`config.mk`:
```
export PLATFORM = ihp-sg13g2
export DESIGN_NAME = btn_conditioner
export DESIGN_NICKNAME = d
export VERILOG_FILES = /design/src/rtl/btn_conditioner.sv
export SDC_FILE = /design/constraint.sdc
export NUM_CORES = 1
export LEC_CHECK = 0
export BUFFER_PORTS_ARGS = -buffer_cell sg13g2_buf_2
export CORE_UTILIZATION = 25
export CTS_CLUSTER_DIAMETER = 30
export CTS_CLUSTER_SIZE = 6
export DETAILED_ROUTE_END_ITERATION = 6
export PLACE_DENSITY = 0.51
export RECOVER_POWER = 50
export SLEW_MARGIN = 20
export SYNTH_ARGS = -nofsm -noshare
export SYNTH_HDL_FRONTEND = slang
export SYNTH_SLANG_ARGS = --single-unit
```
`constraint.sdc`:
```
create_clock -name Clk100M -period 2.9 [get_ports Clk100M]
set_input_delay 0.29 -clock Clk100M [delete_from_list [all_inputs] [get_ports Clk100M]]
set_output_delay 0.29 -clock Clk100M [all_outputs]
set_load 0.1 [all_outputs]
```
`src/rtl/btn_conditioner.sv`:
```
// btn_conditioner: per-button synchroniser, debouncer and press-pulse generator in the Clk100M domain.
// Optional auto-repeat of the press pulse is compiled in when BTN_AUTOREPEAT_EN is defined.
module btn_conditioner #(
    parameter int NBTN            = 3,
    parameter int DEBOUNCE_CYCLES = 1000000,
    parameter int REPEAT_DELAY    = 50000000,
    parameter int REPEAT_PERIOD   = 10000000
) (
    input  logic            Clk100M,
    input  logic            reset,
    input  logic [NBTN-1:0] btnIn,
    output logic [NBTN-1:0] level,
    output logic [NBTN-1:0] blip
);
    localparam int CW = $clog2(DEBOUNCE_CYCLES + 1);
`ifdef BTN_AUTOREPEAT_EN
    typedef enum logic [1:0] {RELEASED, HELD, REPEATING} state_t;
`else
    typedef enum logic [1:0] {RELEASED, HELD} state_t;
`endif
    genvar g;
    for (g = 0; g < NBTN; g++) begin : g_ch
        logic          s1_q, s2_q, level_q, blip_q;
        logic [CW-1:0] cnt_q, cnt_d;
        logic          hit, rise, fall;
        state_t        state_q;
`ifdef BTN_AUTOREPEAT_EN
        logic [31:0]   rpt_q, rpt_d;
        logic          rpt_hit;
`endif
        // two-flop synchroniser for the raw pin
        always_ff @(posedge Clk100M or posedge reset) begin
            if (reset) begin
                s1_q <= 1'b0;
                s2_q <= 1'b0;
            end else begin
                s1_q <= btnIn[g];
                s2_q <= s1_q;
            end
        end
        // count consecutive disagreeing cycles; the last one flips the level
        always_comb begin
            hit   = (s2_q != level_q) && (cnt_q == CW'(DEBOUNCE_CYCLES - 1));
            cnt_d = (s2_q == level_q || hit) ? '0 : cnt_q + 1'b1;
            rise  = hit && !level_q;
            fall  = hit && level_q;
`ifdef BTN_AUTOREPEAT_EN
            rpt_hit = (state_q == HELD) ? (rpt_q == 32'(REPEAT_DELAY - 1)) : (rpt_q == 32'(REPEAT_PERIOD - 1));
            rpt_d   = (state_q == RELEASED || fall || rpt_hit) ? 32'd0 : rpt_q + 32'd1;
`endif
        end
        // debounce counter and accepted level
        always_ff @(posedge Clk100M or posedge reset) begin
            if (reset) begin
                cnt_q   <= '0;
                level_q <= 1'b0;
            end else begin
                cnt_q   <= cnt_d;
                level_q <= level_q ^ hit;
            end
        end
        // press state machine; release beats a coincident repeat expiry
        always_ff @(posedge Clk100M or posedge reset) begin
            if (reset) begin
                state_q <= RELEASED;
                blip_q  <= 1'b0;
`ifdef BTN_AUTOREPEAT_EN
                rpt_q   <= 32'd0;
`endif
            end else begin
                blip_q <= 1'b0;
`ifdef BTN_AUTOREPEAT_EN
                rpt_q  <= rpt_d;
`endif
                case (state_q)
                    RELEASED: if (rise) begin
                        state_q <= HELD;
                        blip_q  <= 1'b1;
                    end
`ifdef BTN_AUTOREPEAT_EN
                    HELD: if (fall) state_q <= RELEASED;
                    else if (rpt_hit) begin
                        state_q <= REPEATING;
                        blip_q  <= 1'b1;
                    end
                    REPEATING: if (fall) state_q <= RELEASED;
                    else if (rpt_hit) blip_q <= 1'b1;
`else
                    HELD: if (fall) state_q <= RELEASED;
`endif
                    default: state_q <= RELEASED;
                endcase
            end
        end
        assign level[g] = level_q;
        assign blip[g]  = blip_q;
    end
endmodule
```
==> results of run 1 <==
==> registers in the layout, indices dropped and copies added (netlist names) <==
| signal | cells |
|---|---|
| g_ch.s1_q | 3 |
| g_ch.cnt_q | 60 |
| g_ch.s2_q | 3 |
| g_ch.level_q | 3 |
| g_ch.blip_q | 3 |
| g_ch.state_q | 3 |
==> synth_stat cells <==
cell,count,share of area (%)
dfrbpq_1,75,58
nand2b_2,1,0.23
nor2_2,1,0.17
and3_1,2,0.40
nor2b_1,2,0.29
nor3_2,1,0.26
buf_2,2,0.29
inv_1,15,1.3
and2_1,4,0.58
nand4_1,21,3.6
xor2_1,35,8.1
buf_1,7,0.81
and4_1,1,0.23
nor3_1,6,0.87
xnor2_1,28,6.5
buf_16,1,0.72
nand2_1,22,2.5
buf_8,1,0.37
nor2_1,65,7.5
nand3_1,19,2.7
nand2b_1,3,0.43
nand3b_1,1,0.20
or2_2,1,0.17
o21ai_1,2,0.29
mux2_1,1,0.29
nor4_1,13,2.2
mux2_2,1,0.32
nand2_2,1,0.17
==> through the flow <==
step           power, mW  utilization (%)  hold slack, ps  setup slack, ps
5_1_grt             2.71             29.2            51.9              855
2_1_floorplan       1.46                -             184             1100
3_5_place_dp        1.47             26.0             187             1120
6_report            2.63             29.2            84.5             1150
3_3_place_gp        1.47             26.0             190             1190
4_1_cts             2.66             29.2            61.3             1120
==> worst min-delay path by stage <==
stage                           start                endpoint  slack, ps
3_3_place_gp   g_ch[1].s1_q$_DFF_PP0_  g_ch[1].s2_q$_DFF_PP0_        190
3_5_place_dp   g_ch[1].s1_q$_DFF_PP0_  g_ch[1].s2_q$_DFF_PP0_        190
5_1_grt                      btnIn[1]  g_ch[1].s1_q$_DFF_PP0_         50
6_report                     btnIn[2]  g_ch[2].s1_q$_DFF_PP0_         80
2_1_floorplan  g_ch[0].s1_q$_DFF_PP0_  g_ch[0].s2_q$_DFF_PP0_        180
4_1_cts                      btnIn[1]  g_ch[1].s1_q$_DFF_PP0_         60
==> report_power, final <==
group	internal, mW	switching, mW
combinational	0.0117	0.0255
clock	0.829	0.341
sequential	1.41	0.00777
total	2.25	0.374
==> worst max-delay path, stage by stage (launching register included) <==
cell	delay (ps)
dfrbpq_1	220
nand4_1	330
nor3_1	280
nand4_1	220
nand2_1	160
buf_1	160
buf_1	190
nor2_1	70
==> per-layer routing <==
layer | wire (um) | track usage [%]
Metal2 | 4310 | 7.84
Metal5 | 0 | 0
Metal3 | 3860 | 5.67
Metal4 | 36 | 0
==> final cells by class <==
cell class                      instances  area (sq um)
Multi-Input combinational cell        231          2400
Fill cell                            1621         17300
Timing Repair Buffer                   28           218
Clock buffer                           17           749
Clock inverter                          5          27.2
Inverter                               15          81.6
Sequential cell                        75          3670
==> cell families (layout without fill, tap and decap cells) <==
| kind of cell | count (synthesis) | after routing | share of synthesized area, % |
|---|---|---|---|
| multiplexers | 2 | 2 | 0.606 |
| buffers and inverters | 26 | 65 | 3.49 |
| AO/OA/AOI/OAI | 2 | 2 | 0.288 |
| XOR/XNOR | 63 | 63 | 14.5 |
| AND/OR/NAND/NOR | 164 | 164 | 22.7 |
| flip-flops | 75 | 75 | 58.4 |
==> metrics, run 1 <==
global-route wire length before repair 14100 um; Critical Path RT 3070 ps; Syn Nets 337; FF-to-FF End g_ch[0].cnt_q[16]$_DFF_PP0_; Final Setup Violations 0; Netlist cell types 28; number of cells on the worst hold path 1; Final Cycle Share 60.4%; outcome finished, violations left; Max H-tree Level 4; Initial Util 25.7%; Routability Congestion 0.459; DR vias 2234; CTS root buffer buf_8; pin count of the biggest net entering global routing 17; peak supply drop 3.76 mV; row cnt 41; io pins 11; DRC Markers 0; CTS Buf Count 17; Hold Path Class primary input to flip-flop; Pwr Density 368 nW/um^2; total track usage 3.33%; max-fanout violation count 1; CP Capture Point g_ch[0].cnt_q[16]$_DFF_PP0_; Nets 373; Slew @ Worst Pin 424 ps; synth warn 1; crit path max fanout 8; worst rel slew slack 83.1%; DRT antenna net count 0; violated checks max-fanout violations; Max-cap violations 0; die width 194 um; # port buffers 10; antenna violations before repair 0; placed cell area 6370 sq um; CTS resizes 0; DR iter-0 viols 113; fin crit period 1750 ps; CP endpoint kind flip-flop; tap cells 0; setup tns final 0 ps; worst reg2reg path depth 7; commonest non-fill, non-tap cells in the layout dfrbpq_1 (75), nor2_1 (65), xor2_1 (35), xnor2_1 (28), nand2_1 (22); kind of start point of the critical path flip-flop; # hold bufs at CTS 0; Worst-path clk slew 30 ps; share of layout cells above drive strength 1 8.36%; RR Startpoint g_ch[0].cnt_q[0]$_DFF_PP0_; hpwl dp 5800 um; Diodes inserted 0; Static Leak 1120 nW; die area 37500 sq um; Fmax achieved 571 MHz; Worst Path Class, Setup flip-flop to flip-flop; first drt pass iteration count 4; post-CTS setup buffers 0; total wire length 8200 um; Hold Violations, Final 0; vias per cell 6.02; #FFs+latches synth 75; Final Max Tran Viols 0; Mapped Area 6290 sq um; vias in the first global route 2463; Worst Setup SP g_ch[0].cnt_q[0]$_DFF_PP0_; Synth Instances 332; TritonCTS clock tree done; Syn Area/Cell 18.9 sq um; reg2reg setup slack 1150 ps; Core Region 24500 sq um; Die Ht 194 um; sequential area share after synthesis 58.4%; CTS Buffer Depth 2; latest clock arrival within the worst-skew pair 300 ps; total congestion overflow 0; worst clock skew 6.04 ps; most common cell after layout, fill and taps aside dfrbpq_1; WL/cell 22.1 um; fin area 7150 sq um; unrepaired setup endpoints after global routing no; clock sink count 75; placed insts 349; Worst Path Arrival 1920 ps; Layout area overhead 13.6%; Post-Layout Cell Count 371
Note: power is estimated with default switching activity, not from simulation.
==> run 2: changes to the inputs <==
- ABC_AREA: unset -> 1
- clock period: 2.9 -> 1.7 ns (I/O delays scaled with it)
==> run 2 against run 1 <==
The flow still finishes with violations (max-fanout violations). Wire length down 1.8%. Sequential power up 70%. Critical endpoint is now g_ch[1].cnt_q[17]$_DFF_PP0_. Clock-buffer cell count unchanged. Synthesized area down 4.3%. Design area up 1.3%. Hold slack better by 110 ps. Flip-flop and latch count unchanged. Largest power group unchanged. Power up 71%. Synthesized cell count up 8.1%. Combinational power up 87%. Setup slack worse by 1100 ps.
==> metrics, run 2 <==
synth warn 1 (unchanged); global-route wire length before repair 13700 um (-2.8%); total track usage 3.29% (-0.035 points); max-fanout violation count 1 (unchanged); crit-path max cell delay 210 ps (-120 ps); Synth top cells by count dfrbpq_1 (75), nor2_1 (75), inv_1 (55); DR iter-0 viols 113 (unchanged); Final Cycle Share 97.6% (+37 points); Cell Int Power 3.85 mW (+71%); post-synthesis simple-gate area fraction 30.1% (+7.4 points); CP most frequent cell nand2_2; most common cell after layout, fill and taps aside nor2_1; Hold Violations, Final 0 (unchanged); Sequential Area 3690 sq um (+0.35%); io pins 11 (unchanged); sequential area share after synthesis 61.0% (+2.6 points); DP Worst Slack 40.7 ps (-1080 ps); unrepaired setup endpoints after global routing yes; Final Power 4.48 mW (+71%); Final Max Tran Viols 0 (unchanged); Setup WS post-layout 40.8 ps (-1110 ps); Diodes inserted 0 (unchanged); area leader, netlist dfrbpq_1; Slew @ Worst Pin 230 ps (-193 ps); hpwl dp 5750 um (-0.79%); Mapped Area 6020 sq um (-4.3%); worst clock skew 2.40 ps (-3.64 ps); fin area 7240 sq um (+1.3%); first drt pass iteration count 4 (unchanged); multi-input gate area in the final layout 2000 sq um (-17%); vias per cell 5.58 (-7.3%); sw power 0.635 mW (+70%); top cells by area, synth dfrbpq_1 (61%), nor2_1 (9.0%), nor3_1 (7.2%); Core Region 23400 sq um (-4.5%); commonest non-fill, non-tap cells in the layout nor2_1 (74), dfrbpq_1 (68), inv_1 (58), nor3_1 (47), buf_1 (46); CTS root buffer buf_8; Static Leak 1040 nW (-7.0%); Syn Nets 364 (+8.0%); vias in the first global route 2437 (-1.1%); Layout area overhead 20.3%; placed cell area 6280 sq um (-1.5%); Slowest-stage cell, CP nand3_1; worst path cell trace nand2_2, nor2b_2, nand2_2, nor2b_2, nand2_2, nor2_2, nand2_2, nor3_2, nand3_1, nor3_2, nand2_2, nor2b_2, and2_1, nor2_1, nor2_1; DR vias 2407 (+7.7%); worst hold margin 191 ps (+107 ps); Worst Path Class, Setup flip-flop to flip-flop; clock sink count 75 (unchanged); Final Util 31.0% (+1.8 points); kind of start point of the critical path flip-flop; Synth top area share 61.0% (+2.6 points); antenna violations before repair 0 (unchanged); fin crit period 1660 ps (-93.4 ps); setup tns final 0 ps (unchanged); Die Ht 190 um (-1.8%); post-synthesis compound-gate area fraction 1.36% (+1.1 points); Initial Util 25.8% (+0.058 points); fillers 1556 (-4.0%); Worst Path Arrival 1830 ps (-90 ps); Max H-tree Level 4 (unchanged); worst rel slew slack 90.8% (+7.7 points); xor and xnor fraction of the mapped netlist area 1.45% (-13 points); DRT antenna net count 0 (unchanged); tap cells 0 (unchanged); reg2reg setup slack 40 ps (-1110 ps); peak supply drop 6.13 mV (+63%); sw frac 14.2% (-0.063 points); CTS Buf Count 17 (unchanged); Synth Instances 359 (+8.1%); die width 190 um (-1.8%); Final Setup Violations 0 (unchanged); die area 36200 sq um (-3.5%); placed insts 391 (+12%); Largest register FFs 60 (unchanged); Pwr Density 619 nW/um^2 (+68%); WL/cell 18.7 um (-15%); sequential share of power 53.9% (about the same); Worst-path clk slew 30 ps (about the same); CP Buf/Inv Count 0 (-2); share of layout cells above drive strength 1 13.9% (+5.6 points); ys flop type dfrbpq_1; Nets 433 (+16%); row cnt 40 (-2.4%); total congestion overflow 0 (unchanged); DRC Markers 0 (unchanged); Critical Path RT 1870 ps (-1200 ps); Hold Path Class flip-flop to flip-flop; Syn Area/Cell 16.8 sq um (-11%); main combinational cell family by area after synthesis simple AND/OR/NAND/NOR gates; crit path max fanout 5 (-3); #FFs+latches synth 75 (unchanged); violated checks max-fanout violations; Fmax achieved 603 MHz (+5.6%); Comb pwr share 1.6% (+0.2 points); Clk pwr share 44.5% (about the same); Largest Register g_ch.cnt_q; latest clock arrival within the worst-skew pair 290 ps (about the same); total wire length 8050 um (-1.8%); mux cell area share after synthesis 0% (-0.61 points); Routability Congestion 0.451 (-1.8%); Netlist cell types 23 (-18%); CP endpoint kind flip-flop; pin count of the biggest net entering global routing 17 (unchanged); Post-Layout Cell Count 431 (+16%); TritonCTS clock tree done; # port buffers 10 (unchanged); outcome finished, violations left; Crit path max-delay family simple AND/OR/NAND/NOR gates; Max-cap violations 0 (unchanged); CTS Buffer Depth 2 (unchanged)
run 2: power groups by stage:
stage	clock network [mW]	registers, mW	logic [mW]
finish	2.00	2.42	0.0698
global route	2.11	2.42	0.0807
CTS	2.04	2.41	0.0709
detailed placement	0	2.43	0.0667
global placement	0	2.43	0.0658
floorplan	0	2.44	0.0414
run 2: path summary, 6_finish.rpt:
| path | end | start | depth (start not counted) |
|---|---|---|---|
| min | g_ch[1].s2_q$_DFF_PP0_ | g_ch[1].s1_q$_DFF_PP0_ | 0 |
| max | g_ch[1].cnt_q[17]$_DFF_PP0_ | g_ch[1].cnt_q[0]$_DFF_PP0_ | 15 |
| max in group asynchronous | g_ch[0].cnt_q[12]$_DFF_PP0_ | reset | 4 |
| min in group asynchronous | g_ch[1].cnt_q[1]$_DFF_PP0_ | reset | 2 |
| max reg2reg | g_ch[1].cnt_q[17]$_DFF_PP0_ | g_ch[1].cnt_q[0]$_DFF_PP0_ | 15 |
| min reg2reg | g_ch[1].s2_q$_DFF_PP0_ | g_ch[1].s1_q$_DFF_PP0_ | 0 |
run 2: cell families (layout without fill, tap and decap cells):
family                 Yosys count  after routing
XOR/XNOR                         6              6
buffers and inverters           64            136
AO/OA/AOI/OAI                    9              9
AND/OR/NAND/NOR                205            205
flip-flops                      75             75
run 2: final cells by class:
class | instances | share of cell area [%]
multi-input cells | 220 | 27.6
repair buffers | 59 | 6.54
clock inverters | 5 | 0.376
flip-flops and latches | 75 | 50.9
clock buffers | 17 | 10.4
inverters | 55 | 4.19
run 2: what timing repair did:
action | in CTS | in global routing
endpoints found under the hold margin | 3 | 0
gates resized for setup | 0 | 13
hold buffers | 3 | 0
setup endpoints to repair | 0 | 12
setup buffers | 0 | 15
run 2: metal layers:
layer   share of wire (%)  wire length [um]  global-route usage, %
Metal2                 55              4410                   7.96
Metal3                 45              3600                   5.46
Metal4               0.52                42                      0
Metal5                  0                 0                      0
==> run 3: changes to the inputs <==
- CORE_ASPECT_RATIO: unset -> 2
- CTS_BUF_LIST: unset -> sg13g2_buf_2
==> run 3 against run 2 <==
The flow still finishes with violations (max-fanout violations). Register-to-register slack about the same. Clock-buffer cell count unchanged. Flip-flop and latch count unchanged. Maximum frequency decreased by 0.82%.
==> metrics, run 3 (synthesis gave the netlist of run 2 again) <==
outcome finished, violations left; violated checks max-fanout violations; vias per cell 5.54 (-0.88%); Diodes inserted 0 (unchanged); DR iter-0 viols 76 (-33%); latest clock arrival within the worst-skew pair 330 ps (+40 ps); max-fanout violation count 1 (unchanged); worst clock skew 14.6 ps (+12.2 ps); vias in the first global route 2441 (+0.16%); commonest non-fill, non-tap cells in the layout nor2_1 (73), dfrbpq_1 (68), inv_1 (59), buf_1 (59), nor3_1 (47); Routability Congestion 0.465 (+3.1%); Pwr Density 449 nW/um^2 (-28%); Largest Register g_ch.cnt_q; kind of start point of the critical path flip-flop; Layout area overhead 13.0%; Worst-path clk slew 60 ps (+30 ps); pin count of the biggest net entering global routing 17 (unchanged); hpwl dp 6660 um (+16%); CTS Buffer Depth 2 (unchanged); die area 36800 sq um (+1.8%); Final Max Tran Viols 0 (unchanged); Nets 450 (+3.9%); CP endpoint kind flip-flop; Fmax achieved 598 MHz (-0.82%); first drt pass iteration count 4 (unchanged); Final Power 3.05 mW (-32%); Max-cap violations 0 (unchanged); Initial Util 25.5% (-0.23 points); Worst Path Class, Setup flip-flop to flip-flop; DR vias 2480 (+3.0%); # port buffers 10 (unchanged); Largest register FFs 60 (unchanged); tap cells 0 (unchanged); Max H-tree Level 4 (unchanged); total track usage 3.53% (+0.24 points); Final Setup Violations 0 (unchanged); clock sink count 75 (unchanged); Hold Path Class primary input to asynchronous set/reset pin; fin crit period 1670 ps (+13.8 ps); DRC Markers 0 (unchanged); Die Ht 254 um (+34%); Critical Path RT 1910 ps (+40 ps); row cnt 57 (+43%); CTS root buffer buf_2; antenna violations before repair 0 (unchanged); worst rel slew slack 90.9% (about the same); DRT antenna net count 0 (unchanged); CTS Buf Count 17 (unchanged); total congestion overflow 0 (unchanged); unrepaired setup endpoints after global routing yes; setup tns final 0 ps (unchanged); Final Cycle Share 98.4% (+0.81 points); Worst Path Arrival 1880 ps (+50 ps); total wire length 9020 um (+12%); reg2reg setup slack 30 ps (about the same); Slew @ Worst Pin 229 ps (-1.37 ps); die width 145 um (-24%); WL/cell 20.1 um (+7.8%); Core Region 23600 sq um (+0.90%); peak supply drop 6.02 mV (-1.7%); share of layout cells above drive strength 1 14.7% (+0.81 points); most common cell after layout, fill and taps aside nor2_1; io pins 11 (unchanged); Final Util 28.9% (-2.1 points); Hold Violations, Final 0 (unchanged); Static Leak 1060 nW (+1.9%); crit path max fanout 5 (unchanged); TritonCTS clock tree done; worst hold margin 87.8 ps (-104 ps); global-route wire length before repair 14700 um (+7.0%)
## run 3: area by class of cell
class / instances / area, sq um
Sequential cell: 75 / 3690
Fill cell: 1627 / 16800
Timing Repair Buffer: 76 / 624
Clock buffer: 17 / 154
Inverter: 55 / 301
Clock inverter: 5 / 27.2
Multi-Input combinational cell: 220 / 2010
## run 3: final timing paths
path                                             from                             end  depth (start not counted)
setup / recovery           g_ch[1].cnt_q[0]$_DFF_PP0_     g_ch[1].cnt_q[16]$_DFF_PP0_                         15
hold reg to reg                g_ch[0].s1_q$_DFF_PP0_          g_ch[0].s2_q$_DFF_PP0_                          0
min in group Clk100M           g_ch[0].s1_q$_DFF_PP0_          g_ch[0].s2_q$_DFF_PP0_                          0
hold / removal                                  reset  g_ch[2].state_q[0]$_DFFE_PP0P_                          2
max in group asynchronous                       reset      g_ch[1].cnt_q[2]$_DFF_PP0_                          4
setup reg to reg           g_ch[1].cnt_q[0]$_DFF_PP0_     g_ch[1].cnt_q[16]$_DFF_PP0_                         15
## run 3: report_power, final
group | internal, mW | switching (mW) | total (mW)
Clock | 0.203 | 0.378 | 0.582
Sequential | 2.39 | 0.00747 | 2.40
Combinational | 0.0262 | 0.0484 | 0.0746
Total | 2.62 | 0.434 | 3.05
## run 3: metal layers
metal   vias to the layer above  routed length, um  global-route usage, %
Metal2                     1072               5730                   10.2
Metal4                        0                152                  0.112
Metal3                       24               3140                   4.55
Metal1                     1384                  -                      -
Metal5                        -                  0                      0
## run 3: what timing repair did
item,CTS,global route
hold endpoints to repair,3,0
hold buffers,3,0
setup buffers,0,22
resized for setup,0,17
setup endpoints to repair,0,19
## run 3: per-stage QoR
stage / setup WS, ps / instances / cell area, sq um
floorplan: 17.7 / 359 / 6020
global placement: 112 / 401 / 6370
detailed placement: 55.2 / 401 / 6370
CTS: 2.29 / 426 / 6600
global route: -178 / 448 / 6800
finish: 27.0 / 448 / 6800
## run 3: worst max-delay path, cell delays in order (launching register included)
cell	delay (ps)
dfrbpq_2	210
nand2_2	60
nor2b_2	80
nand2_2	70
nor2b_2	80
nand2_2	80
nor2_2	80
nand2_2	70
nor3_2	110
nand3_1	170
nor3_2	150
nand2_2	80
nor2b_2	90
buf_1	90
o21ai_1	60
nor2_1	70
